File: src/rtl/bus_responder_pkg.sv
// bus_responder_pkg: beat-type codes shared by initiator and responder, plus the responder state encoding
package bus_responder_pkg;
  localparam logic [1:0] CTRL_ADDR0 = 2'd0;
  localparam logic [1:0] CTRL_ADDR1 = 2'd1;
  localparam logic [1:0] CTRL_ADDR2 = 2'd2;
  localparam logic [1:0] CTRL_DATA  = 2'd3;
  typedef enum logic [1:0] {IDLE, MEM_WAIT, ACK_HOLD} state_t;
endpackage

File: src/rtl/bus_responder_sync_edge.sv
// sync_edge: two-flop synchronizer with rise/fall detect (clk, reset, d in; rise, fall out)
module sync_edge (
  input  logic clk,
  input  logic reset,
  input  logic d,
  output logic rise,
  output logic fall
);
  logic s1, s2;
  always_ff @(posedge clk)
    if (reset) {s1, s2} <= 2'b00;
    else {s1, s2} <= {d, s1};
  assign rise = s1 & ~s2;
  assign fall = ~s1 & s2;
endmodule

File: src/rtl/bus_responder.sv
// bus_responder: rdy/ack beat responder assembling a 16-bit address and bridging DATA beats to a backing store (clk, reset, rdy, bus_ctrl, bus_wr, bus_data_in -> bus_data_out, ack; mem_addr, mem_wdata, mem_we, mem_re <-> mem_rdata, mem_valid); BUS_RESP_AUTOINC_EN adds post-DATA address increment
module bus_responder
  import bus_responder_pkg::*;
(
  input  logic        clk,
  input  logic        reset,
  input  logic        rdy,
  input  logic [1:0]  bus_ctrl,
  input  logic        bus_wr,
  input  logic [7:0]  bus_data_in,
  output logic [7:0]  bus_data_out,
  output logic        ack,
  output logic [15:0] mem_addr,
  output logic [7:0]  mem_wdata,
  output logic        mem_we,
  output logic        mem_re,
  input  logic [7:0]  mem_rdata,
  input  logic        mem_valid
);
  state_t state;
  logic rdy_rise, rdy_fall;
  sync_edge u_rdy (.clk(clk), .reset(reset), .d(rdy), .rise(rdy_rise), .fall(rdy_fall));
  always_ff @(posedge clk)
    if (reset) begin
      state        <= IDLE;
      ack          <= 1'b0;
      mem_we       <= 1'b0;
      mem_re       <= 1'b0;
      mem_addr     <= 16'h0000;
      mem_wdata    <= 8'h00;
      bus_data_out <= 8'h00;
    end else
      case (state)
        IDLE:
          if (rdy_rise) begin
            ack   <= bus_ctrl != CTRL_DATA;
            state <= bus_ctrl == CTRL_DATA ? MEM_WAIT : ACK_HOLD;
            if (bus_ctrl == CTRL_ADDR0) mem_addr[7:0] <= bus_data_in;
            if (bus_ctrl == CTRL_ADDR1) mem_addr[15:8] <= bus_data_in;
            if (bus_ctrl == CTRL_DATA) begin
              mem_we <= bus_wr;
              mem_re <= ~bus_wr;
              if (bus_wr) mem_wdata <= bus_data_in;
            end
          end
        MEM_WAIT:
          if (mem_valid) begin
            mem_we <= 1'b0;
            mem_re <= 1'b0;
            if (mem_re) bus_data_out <= mem_rdata;
            ack   <= 1'b1;
            state <= ACK_HOLD;
`ifdef BUS_RESP_AUTOINC_EN
            mem_addr <= mem_addr + 16'd1;
`endif
          end
        ACK_HOLD:
          if (rdy_fall) begin
            ack   <= 1'b0;
            state <= IDLE;
          end
        default: state <= IDLE;
      endcase
endmodule

File: config.mk
export PLATFORM = ihp-sg13g2
export DESIGN_NAME = bus_responder
export DESIGN_NICKNAME = d
export VERILOG_FILES = /design/src/rtl/bus_responder_pkg.sv /design/src/rtl/bus_responder_sync_edge.sv /design/src/rtl/bus_responder.sv
export SDC_FILE = /design/constraint.sdc
export NUM_CORES = 1
export LEC_CHECK = 0
export BUFFER_PORTS_ARGS = -buffer_cell sg13g2_buf_4
export CORE_ASPECT_RATIO = 0.8
export CORE_MARGIN = 20
export CORE_UTILIZATION = 46
export DETAILED_ROUTE_END_ITERATION = 6
export PLACE_DENSITY_LB_ADDON = 0.1
export SYNTH_ARGS = -nofsm -noshare
export SYNTH_HDL_FRONTEND = slang
export SYNTH_SLANG_ARGS = --single-unit
File: constraint.sdc
create_clock -name clk -period 0.9 [get_ports clk]
set_input_delay 0.18 -clock clk [delete_from_list [all_inputs] [get_ports clk]]
set_output_delay 0.18 -clock clk [all_outputs]
set_load 0.1 [all_outputs]
Yosys cells after proc, flatten, opt, wreduce, memory -nomap -nowiden
Cells that the tools add are included.
Widths: inputs -> output; s select.

word-level totals
  memory bits (read-only) = 0
  word-level logic and storage cells = 51
  output and inout port bits = 35
  memories = 0
  bits in latches = 0
  memory bits (writable) = 0
  register bits after elaboration = 39
  bits of input ports = 23

cells by class
  equality and inequality tests = 9
  $lt $le $gt $ge = 0
  shift-type cells = 0
  bitwise gates (word level) = 5
  add/sub/neg operators = 0
  divide/modulo/power cells = 0
  reduce and logical (&&, ||, !) cells = 11
  multiply operators = 0
  muxes and demuxes = 16

operator list
  kind                count
  $reduce_and 3->1    4
  $reduce_and 4->1    3
  $ne 2x2->1 const B  5
  $mux 1              8
  $mux 2              4
  $pmux 2 s3          1
  $eq 2x1->1 const B  2
  $eq 2x2->1 const B  2
  $logic_not 2->1     2
  $pmux 1 s2          2
  $not 1->1           3
  $pmux 1 s3          1
  $reduce_bool 3->1   1
  $and 1x1->1         2
  $reduce_bool 2->1   1

Depth between registers and ports, before layout
Gate-level depths: netlist of run 1.

  word-level depth = 4
  mapped depth = 5
  depth with buffers taken out = 4

Cells and area by module
Synthesis of run 1 repeated with hierarchy kept, for this count alone.

second synthesis, totals
  cell total of the unflattened synthesis = 173
  area, all modules = 3,409.2 um^2

modules (own cells, without submodules)
  module         sequential area each (um^2)  cells each  area an instance (um^2)  instances
  bus_responder  1,812.6                      166         3,256.8                  1
  sync_edge      98.0                         7           152.4                    1

Worst setup path after synthesis of run 1
No wires, ideal clock.

  path kind = register to register
  start point = register mem_re
  end point = register bus_data_out[3]
  arrival = 0.869 ns
  stages on the path, launching flop included = 5
  required time = 0.773 ns
  clock period less this slack = 0.996 ns
  setup time = 0.127 ns
  setup slack = -0.096 ns
  buffers on the path = 1
  cell sequence = dfrbpq_1 and3_1 buf_2 nand2_1 a21oi_1

between the ends
  word-level cells in the longest chain between the ends = 1

ends and longest elaborated chain
  element                     line                 RTL
  from (decl)                 bus_responder.sv:16  output logic mem_re,
  from (signal assigned)      bus_responder.sv:42  mem_re <= ~bus_wr;
  $reduce_and 3->1 (no line)  --
  to (signal assigned)        bus_responder.sv:50  if (mem_re) bus_data_out <= mem_rdata;
  to (decl)                   bus_responder.sv:11  output logic [7:0] bus_data_out,

Every way passes these cells.
A chain may end at the register's enable or synchronous reset.

Final worst setup path of run 1
  start point = register state[0]
  end point = register mem_wdata[4]

between the ends
  word-level cells in the longest chain between the ends = 2

ends and longest elaborated chain
  element                     line                 RTL
  from (decl)                 bus_responder.sv:20  state_t state;
  from (signal assigned)      bus_responder.sv:37  state <= bus_ctrl == CTRL_DATA ? MEM_WAIT : ACK_HOLD;
  $logic_not 2->1             bus_responder.sv:33  case (state)
  $reduce_and 4->1 (no line)  --
  to (signal assigned)        bus_responder.sv:43  if (bus_wr) mem_wdata <= bus_data_in;
  to (decl)                   bus_responder.sv:14  output logic [7:0] mem_wdata,

Every way passes these cells.

==> results of run 1 <==
timing repair:
item,4_1_cts,5_1_grt
setup buffers,2,5
pin swaps,12,32
setup endpoints to repair,21,37
gates resized for setup,14,42
hold endpoints to repair,0,0
hold buffers,0,0
cells in the mapped netlist:
master    number  area [um2]
nor3_2         1        16.3
nor3_1         1        9.07
and4_1         1        14.5
buf_1          7        50.8
nand2_1       60         435
nor2_1         2        14.5
nand2b_2       1        14.5
or4_1          1        14.5
nand2b_1       9        81.6
inv_1          2        10.9
or2_1          1        9.07
a22oi_1        1        10.8
nand3_1        2        18.1
a21oi_2        1        14.5
nor2b_1        6        54.4
dfrbpq_1      39        1910
buf_8          1        23.6
or2_2          1        10.9
o21ai_1        3        27.2
and3_1         1        12.7
a21oi_1       39         354
nand4_1        2        21.8
nor4_2         1        21.8
buf_2          2        18.1
tiehi          1        7.26
final timing paths:
check | start | endpoint | slack [ns] | cells past startpoint
min | rdy | u_rdy.s1 | 0.12 | 2
min reg2reg | ack | ack | 0.29 | 2
max | state[0] | mem_wdata[4] | -0.05 | 5
max reg2reg | state[0] | mem_wdata[4] | -0.05 | 5
metal layers:
metal | track usage (%) | wire, um | vias up
Metal1 | - | - | 876
Metal2 | 17.4 | 3940 | 724
Metal3 | 10.3 | 3200 | 28
Metal4 | 0.194 | 124 | 4
Metal5 | 0 | 15 | -
power by group through the flow:
stage          Combinational [mW]  Clock [mW]  Sequential, mW
5_1_grt                     0.358       0.926            2.39
2_1_floorplan              0.0847           0            2.50
4_1_cts                     0.306       0.864            2.39
3_3_place_gp                0.295           0            2.42
6_report                    0.336       0.844            2.39
3_5_place_dp                0.298           0            2.42
sequential cells by signal, indices dropped and copies added (netlist names):
| name | count |
|---|---|
| mem_addr | 16 |
| bus_data_out | 8 |
| mem_wdata | 8 |
| state | 2 |
| ack | 1 |
| mem_re | 1 |
| mem_we | 1 |
| u_rdy.s1 | 1 |
| u_rdy.s2 | 1 |
area by class of cell:
type,instances,area [um2]
clock buffers,15,174
clock inverters,1,5.44
fillers,267,1390
inverters,2,10.9
multi-input cells,134,1370
flip-flops and latches,39,1920
tie cells,39,283
repair buffers,90,1160
through the flow:
| step | hold WS (ns) | instance area [um2] | setup WS [ns] |
|---|---|---|---|
| finish | 0.117 | 4920 | -0.0456 |
| floorplan | 0.270 | 3460 | 0.00744 |
| global placement | 0.281 | 4430 | 0.000183 |
| detailed placement | 0.287 | 4430 | -0.0470 |
| global route | 0.0968 | 4920 | -0.117 |
| CTS | 0.105 | 4690 | -0.0191 |
kinds of logic (layout without fill, tap and decap cells):
| kind of cell | Yosys count | after routing | synth area share, % |
|---|---|---|---|
| DFF | 39 | 39 | 60.1 |
| buffers and inverters | 12 | 108 | 3.26 |
| AOI/OAI and AO/OA | 44 | 44 | 12.8 |
| other | 1 | 39 | 0.228 |
| and+or+nand+nor | 90 | 90 | 23.6 |
==> impl_metrics.toml, run 1 <==
[run_status]
status = "finished, violations left"
failed_checks = "negative setup slack"

[worst_setup_path]
crit_chain = "or2_2 -> nor3_2 -> buf_8 -> nand2b_1 -> a21oi_2"
cp_num_buf_inv = 1
critPathCaptureType = "flip-flop"
worstPathMaxFanout = 8
cp_data_arrival_time_ns = 1.05
critPathLaunchType = "flip-flop"
crit_family = "simple AND/OR/NAND/NOR gates"
crit_slowest_cell = "dfrbpq_2"
crit_required_ns = 1.00
critical_path_class = "reg -> reg"
slowest_delay_ns = 0.20

[placed_design]
dp_hpwl_mm = 5.53
gp_congestion = 0.537
dp_cells = 297
port_buffers = 57

[pwr]
p_seq_share_pct = 67.0
intPower_mw = 2.95
power.share.switching_pct = 17.4
ir_drop_v = 0.0120
total_power_mw = 3.57
power_leakage_nw = 124
power.net_switching_uw = 622
power_density_nw_per_um2 = 727
clkPwrFrac_pct = 23.6
pwr-share-comb_pct = 9.4

[clock_network]
cts_tree = "done"
ctsLongestPathBuffers = 2
clk_latency_ns = 0.22
cts.sinks = 39
clockRootBuffer = "buf_4"
cts_max_level = 3
clk_pin_slew_ns = 0.04
cts_buffers = 9

[drt]
totalWireLength_mm = 7.28
drc = 0
first_pass_iters = 4
ant_nets = 0
wl_per_cell_um = 22.8
vias_per_cell = 5.10
drtIter0Drc = 83
route.vias.total = 1632

[floorplanning]
coreArea_um2 = 6300
dieWidth_um = 133
taps = 0
fp.dieH_um = 114
rows = 18
ios = 58
die_area_um2 = 15200
initial_core_util_pct = 50.4

[finish]
num_antenna_cells = 0
fin_nets = 338
drive_above_1_share_pct = 40.9
layout_common_cells = "buf_4, tiehi, nand2_1, dfrbpq_1, buf_1"
finish.utilization_pct = 78.0
area_growth_pct = 54.8
instances_no_fill = 320
final_common_cell = "buf_4"

[timing]
tns_ns = -0.559
final-setup-viol-count = 18
fin_ws_ns = -0.0456
fin_crit_ns = 0.946
drv_slew = 0
rsz0062_at_grt = "yes"
drv_fanout = 0
worst_pin_slew_ns = 0.239
fmaxAchievable_mhz = 1060
timing.final.hold_violations = 0
relSlewSlack_pct = 90.5
fin_crit_sh_pct = 105
fin_skew_ns = 0.00560

[synthesis]
synth_area_um2 = 3180
syn_avg_cell_area_um2 = 17.1
synth_cell_types = 25
synth_seq_cells = 39
yosys_warnings = 1
ys_seq_area_share_pct = 60.1
syn_inst = 186

[global_route]
grt_max_degree = 9
grt_pass1_wl_mm = 10.9
grt_pass1_vias = 1687
track_usage_pct = 6.70
antenna_found_initial = 0
grt_overflow = 0

[hold_path]
hold_path.class = "in -> reg"

[job]
drv_cap = 0
Note: power is estimated with default switching activity, not from simulation.
==> run 2: changes to the inputs <==
--- a/config.mk
+++ b/config.mk
@@ -10,6 +10,7 @@
 export CORE_MARGIN = 20
 export CORE_UTILIZATION = 46
 export DETAILED_ROUTE_END_ITERATION = 6
+export HOLD_SLACK_MARGIN = 0.03
 export PLACE_DENSITY_LB_ADDON = 0.1
 export SYNTH_ARGS = -nofsm -noshare
 export SYNTH_HDL_FRONTEND = slang
==> constraint.sdc (replaced) <==
create_clock -name clk -period 0.9 [get_ports clk]
set_input_delay 0.18 -clock clk [delete_from_list [all_inputs] [get_ports clk]]
set_output_delay 0.18 -clock clk [all_outputs]
set_load 0.02 [all_outputs]
==> run 2 against run 1 <==
Compared with the run above:
- the flow still finishes with violations (negative setup slack)
- non-clock buffer count shrank 4
- combinational power shrank 25%
- wire length shrank 5.3%
- fmax grew 0.61%
- cell count shrank 3.1%
- power shrank 5.5%
- first-iteration DRC count shrank 3.6%
- sequential power is essentially flat
- hold slack lost 0.0087 ns
- worst setup slack gained 0.0057 ns
- via count shrank 2.8%
- largest cell class unchanged
- largest power group unchanged
- highest routed layer is now Metal4
==> impl_metrics.toml, run 2 (same netlist as run 1, synthesis figures left out) <==
[run_status]
status = "finished, violations left"
failed_checks = "negative setup slack"

[floorplanning]
coreArea_um2 = 6300
fp.dieH_um = 114
dieWidth_um = 133
taps = 0
die_area_um2 = 15200
initial_core_util_pct = 50.4
ios = 58
rows = 18

[worst_setup_path]
reg2reg_slack_ns = -0.04
ff2ff_path_depth = 6
critical_path_class = "reg -> reg"
cp_data_arrival_time_ns = 1.04
cp_num_cells = 6
critPathCaptureType = "flip-flop"
r2r_start = "state[0]"
critPathLaunchType = "flip-flop"
slowest_delay_ns = 0.20
cp_num_buf_inv = 2
crit_required_ns = 1.00
worstPathMaxFanout = 8
crit_chain = "or2_2 -> nor3_2 -> buf_2 -> buf_8 -> nand2b_1 -> a21oi_2"
crit_family = "simple AND/OR/NAND/NOR gates"
crit_slowest_cell = "dfrbpq_2"
r2r-end = "mem_wdata[2]"

[timing]
fin_crit_ns = 0.940
fin_crit_sh_pct = 104
timing.final.hold_violations = 0
fmaxAchievable_mhz = 1060
fin_ws_ns = -0.0398
final-setup-viol-count = 10
drv_slew = 0
drv_fanout = 0
worst_pin_slew_ns = 0.140
relSlewSlack_pct = 94.4
hold_ws_ns = 0.108
fin_skew_ns = 0.00433
rsz0062_at_grt = "yes"

[hold_path]
worstHoldEndpoint = "u_rdy.s1"
hold_path_startpoint = "rdy"
hold_path.class = "in -> reg"
worstHoldPathCells = 2

[placed_design]
gp_congestion = 0.511
port_buffers = 57
placed_area_um2 = 4440
place_ws_ns = -0.0357
dp_hpwl_mm = 5.41

[finish]
fin_nets = 334
fin_area_um2 = 4720
largest_reg_flops = 16
final_common_cell = "buf_4"
area_growth_pct = 48.6
layout_common_cells = "buf_4, nand2_1, tiehi"
reg_top3 = "mem_addr x16, bus_data_out x8, mem_wdata x8"
num_antenna_cells = 0
regMostFlops = "mem_addr"
fillers = 288
drive_above_1_share_pct = 34.5

[global_route]
antenna_found_initial = 0
grt_pass1_vias = 1659
grt_pass1_wl_mm = 10.7
grt_max_degree = 9
grt_overflow = 0
track_usage_pct = 6.57

[clock_network]
clockRootBuffer = "buf_4"
ctsLongestPathBuffers = 2
ctsHoldBuffers = 0
cts.sinks = 39
cts_buffers = 9
clk_pin_slew_ns = 0.04
clk_latency_ns = 0.22
cts_tree = "done"
cts_max_level = 3

[drt]
route.vias.total = 1587
first_pass_iters = 4
wl_per_cell_um = 22.2
drc = 0
vias_per_cell = 5.12
drtIter0Drc = 80
wl_metal2_mm = 3.59
route.metal3.wl_mm = 3.15
totalWireLength_mm = 6.89
topRoutingLayerUsed = "Metal4"
ant_nets = 0
metal4WireLength_um = 148

[pwr]
power_leakage_nw = 132
ir_drop_v = 0.00817
power_density_nw_per_um2 = 715

[job]
drv_cap = 0
==> run 2: cell types whose count changed in the layout (fill, tap and decap cells not counted), sizes merged <==
| cell | delta |
|---|---|
| buf | -10 |
==> run 2: area by class of cell <==
| cell class | instances | area [um2] | area share (%) |
|---|---|---|---|
| clock buffer | 9 | 131 | 2.77 |
| clock inverter | 1 | 5.44 | 0.115 |
| inverter | 2 | 10.9 | 0.231 |
| multi-input combinational | 134 | 1240 | 26.4 |
| sequential | 39 | 1910 | 40.5 |
| tie | 39 | 283 | 6.00 |
| timing repair buffer | 86 | 1130 | 24.0 |
==> run 2: worst max path at each step <==
stage                            from      endpoint  slack (ns)
final                        state[0]  mem_wdata[2]       -0.04
after global routing         state[0]  mem_wdata[2]       -0.09
after CTS                    u_rdy.s1  mem_wdata[7]       -0.02
after detailed placement       bus_wr  mem_wdata[7]       -0.04
after global placement    bus_ctrl[0]  mem_wdata[1]       -0.03
after floorplan              state[0]  mem_wdata[6]       0.003
==> run 2: per-layer routing <==
| layer | vias up | GRT usage [%] |
|---|---|---|
| Metal1 | 860 | - |
| Metal2 | 692 | 16.4 |
| Metal3 | 35 | 10.7 |
| Metal4 | 0 | 0 |
| Metal5 | - | 0 |
==> run 2: report_power, final <==
| group | switching (mW) | internal (mW) | total (mW) |
|---|---|---|---|
| sequential | 0.0130 | 2.38 | 2.39 |
| clock | 0.361 | 0.369 | 0.730 |
| combinational | 0.130 | 0.123 | 0.253 |
| total | 0.504 | 2.87 | 3.38 |
==> run 2: timing repair <==
item,in CTS,in global routing
setup endpoints to repair,18,30
pin swaps,0,15
setup buffers,2,3
gates resized for setup,6,19
hold endpoints to repair,0,0
==> run 2: worst register-to-register path, delay by kind of cell (launching register included) <==
| family | cells | stage delay [ns] |
|---|---|---|
| buffers and inverters | 2 | 0.20 |
| AND/OR/NAND/NOR | 3 | 0.36 |
| flip-flops | 1 | 0.20 |
| AO/OA/AOI/OAI | 1 | 0.06 |
==> run 2: through the flow <==
stage	std cells	util, %	power (mW)	TNS (ns)
3_5_place_dp	296	70.4	2.65	-0.258
4_1_cts	308	73.1	3.38	-0.0467
2_1_floorplan	224	-	2.51	0
5_1_grt	310	74.9	3.49	-1.20
3_3_place_gp	296	70.4	2.65	-0.191
6_report	310	74.9	3.38	-0.178
==> run 3: changes to the inputs <==
--- a/config.mk
+++ b/config.mk
@@ -11,7 +11,7 @@
 export CORE_UTILIZATION = 46
 export DETAILED_ROUTE_END_ITERATION = 6
 export HOLD_SLACK_MARGIN = 0.03
-export PLACE_DENSITY_LB_ADDON = 0.1
+export PLACE_DENSITY = 0.76
 export SYNTH_ARGS = -nofsm -noshare
 export SYNTH_HDL_FRONTEND = slang
 export SYNTH_SLANG_ARGS = --single-unit
==> run 3 against run 2 <==
Compared with the run above:
- the flow still finishes with violations (negative setup slack)
- non-clock buffer count grew 10
- flip-flop and latch count did not move
- die area stayed put
- cell area increased by 5.1%
- clock power increased by 3.3%
- register-to-register slack hardly changed
- critical endpoint is now mem_addr[6]
- largest power group unchanged
- highest routed layer unchanged
==> impl_metrics.toml, run 3 (same netlist as run 1, synthesis figures left out) <==
[run_status]
status = "finished, violations left"
failed_checks = "negative setup slack"

[timing]
hold_ws_ns = 0.101
drv_fanout = 0
fin_ws_ns = -0.0483
final-setup-viol-count = 17
fmaxAchievable_mhz = 1050
fin_crit_ns = 0.948
fin_crit_sh_pct = 105
fin_skew_ns = 0.00469
tns_ns = -0.470
worst_pin_slew_ns = 0.246
drv_slew = 0
timing.final.hold_violations = 0
rsz0062_at_grt = "yes"
relSlewSlack_pct = 90.2

[pwr]
ir_drop_v = 0.00592
clkPwrFrac_pct = 22.0
p_seq_share_pct = 69.9
power.net_switching_uw = 539
power_leakage_nw = 122
intPower_mw = 2.89
pwr-share-comb_pct = 8.1
power_density_nw_per_um2 = 690
power.share.switching_pct = 15.7

[placed_design]
gp_congestion = 0.536
port_buffers = 57
dp_hpwl_mm = 5.28

[worst_setup_path]
r2r_start = "state[0]"
critical_path_class = "reg -> reg"
reg2reg_slack_ns = -0.05
critPathCaptureType = "flip-flop"
critPathLaunchType = "flip-flop"
startpoint = "state[0]"
cp_data_arrival_time_ns = 1.05
r2r-end = "mem_addr[6]"
crit_required_ns = 1.00
ff2ff_path_depth = 6
worstPathMaxFanout = 8

[finish]
fillers = 263
fin_nets = 344
finish.utilization_pct = 78.7
area_growth_pct = 56.2
drive_above_1_share_pct = 46.6
final_common_cell = "buf_4"
regMostFlops = "mem_addr"
largest_reg_flops = 16
reg_top3 = "mem_addr x16, bus_data_out x8, mem_wdata x8"
layout_common_cells = "buf_4, tiehi, dfrbpq_1"
num_antenna_cells = 0

[clock_network]
clk_latency_ns = 0.23
ctsHoldBuffers = 0
ctsLongestPathBuffers = 2
clockRootBuffer = "buf_4"
clk_pin_slew_ns = 0.04
cts_tree = "done"
cts_max_level = 3
cts_buffers = 9
cts.sinks = 39

[drt]
drc = 0
route.metal3.wl_mm = 3.22
metal4WireLength_um = 81
wl_metal2_mm = 3.73
topRoutingLayerUsed = "Metal4"
totalWireLength_mm = 7.04
wl_per_cell_um = 22.0
first_pass_iters = 4
vias_per_cell = 4.98
drtIter0Drc = 77
route.vias.total = 1594
ant_nets = 0

[hold_path]
hold_path.class = "in -> reg"
hold_path_startpoint = "rdy"
worstHoldPathCells = 2
worstHoldEndpoint = "u_rdy.s1"

[floorplanning]
coreArea_um2 = 6300
rows = 18
die_area_um2 = 15200
initial_core_util_pct = 50.4
taps = 0
fp.dieH_um = 114
ios = 58
dieWidth_um = 133

[job]
drv_cap = 0

[global_route]
antenna_found_initial = 0
grt_overflow = 0
grt_pass1_vias = 1697
grt_pass1_wl_mm = 10.8
grt_max_degree = 9
track_usage_pct = 6.75
==> run 3: worst max path at each step <==
stage | to | cells after the start
after CTS | mem_wdata[3] | 5
final | mem_addr[6] | 6
after detailed placement | mem_wdata[3] | 5
after global routing | mem_addr[4] | 6
after floorplan | mem_wdata[6] | 5
after global placement | mem_re | 5
==> run 3: routing by layer <==
metal   GRT usage (%)  up-vias
Metal1              -      882
Metal2           17.1      691
Metal3           10.8       21
Metal4         0.0323        0
Metal5              0        -
==> run 3: per-stage QoR <==
step	area, um2	power (mW)	setup WS, ns	cells
detailed placement	4460	2.65	-0.0754	299
CTS	4650	3.41	-0.0508	313
finish	4960	3.43	-0.0483	320
floorplan	3450	2.51	0.00290	224
global route	4960	3.55	-0.105	320
global placement	4460	2.65	-0.0460	299
==> run 3: area by class of cell <==
class	count	area (um2)	share of cell area, %
tie	39	283	5.70
clock buffer	9	131	2.63
sequential	39	1920	38.6
inverter	2	10.9	0.219
clock inverter	1	5.44	0.110
multi-input combinational	134	1400	28.3
timing repair buffer	96	1210	24.4
==> run 3: repair_timing <==
action / 4_1_cts / 5_1_grt
pin swaps: 7 / 42
setup buffers: 4 / 7
cloned: 0 / 0
resized for setup: 7 / 61
setup endpoints to repair: 36 / 37
==> run 3: power groups by stage <==
stage	Combinational, mW	Clock, mW	Sequential, mW
finish	0.277	0.754	2.39
global route	0.304	0.852	2.39
CTS	0.244	0.778	2.39
detailed placement	0.234	0	2.42
global placement	0.232	0	2.42
floorplan	0.0841	0	2.43
==> run 3: critical path: stages (launching register included) <==
cell	delay, ns
dfrbpq_2	0.20
or2_2	0.15
buf_4	0.08
nor4_2	0.15
buf_8	0.12
nand2_1	0.05
a21oi_1	0.06
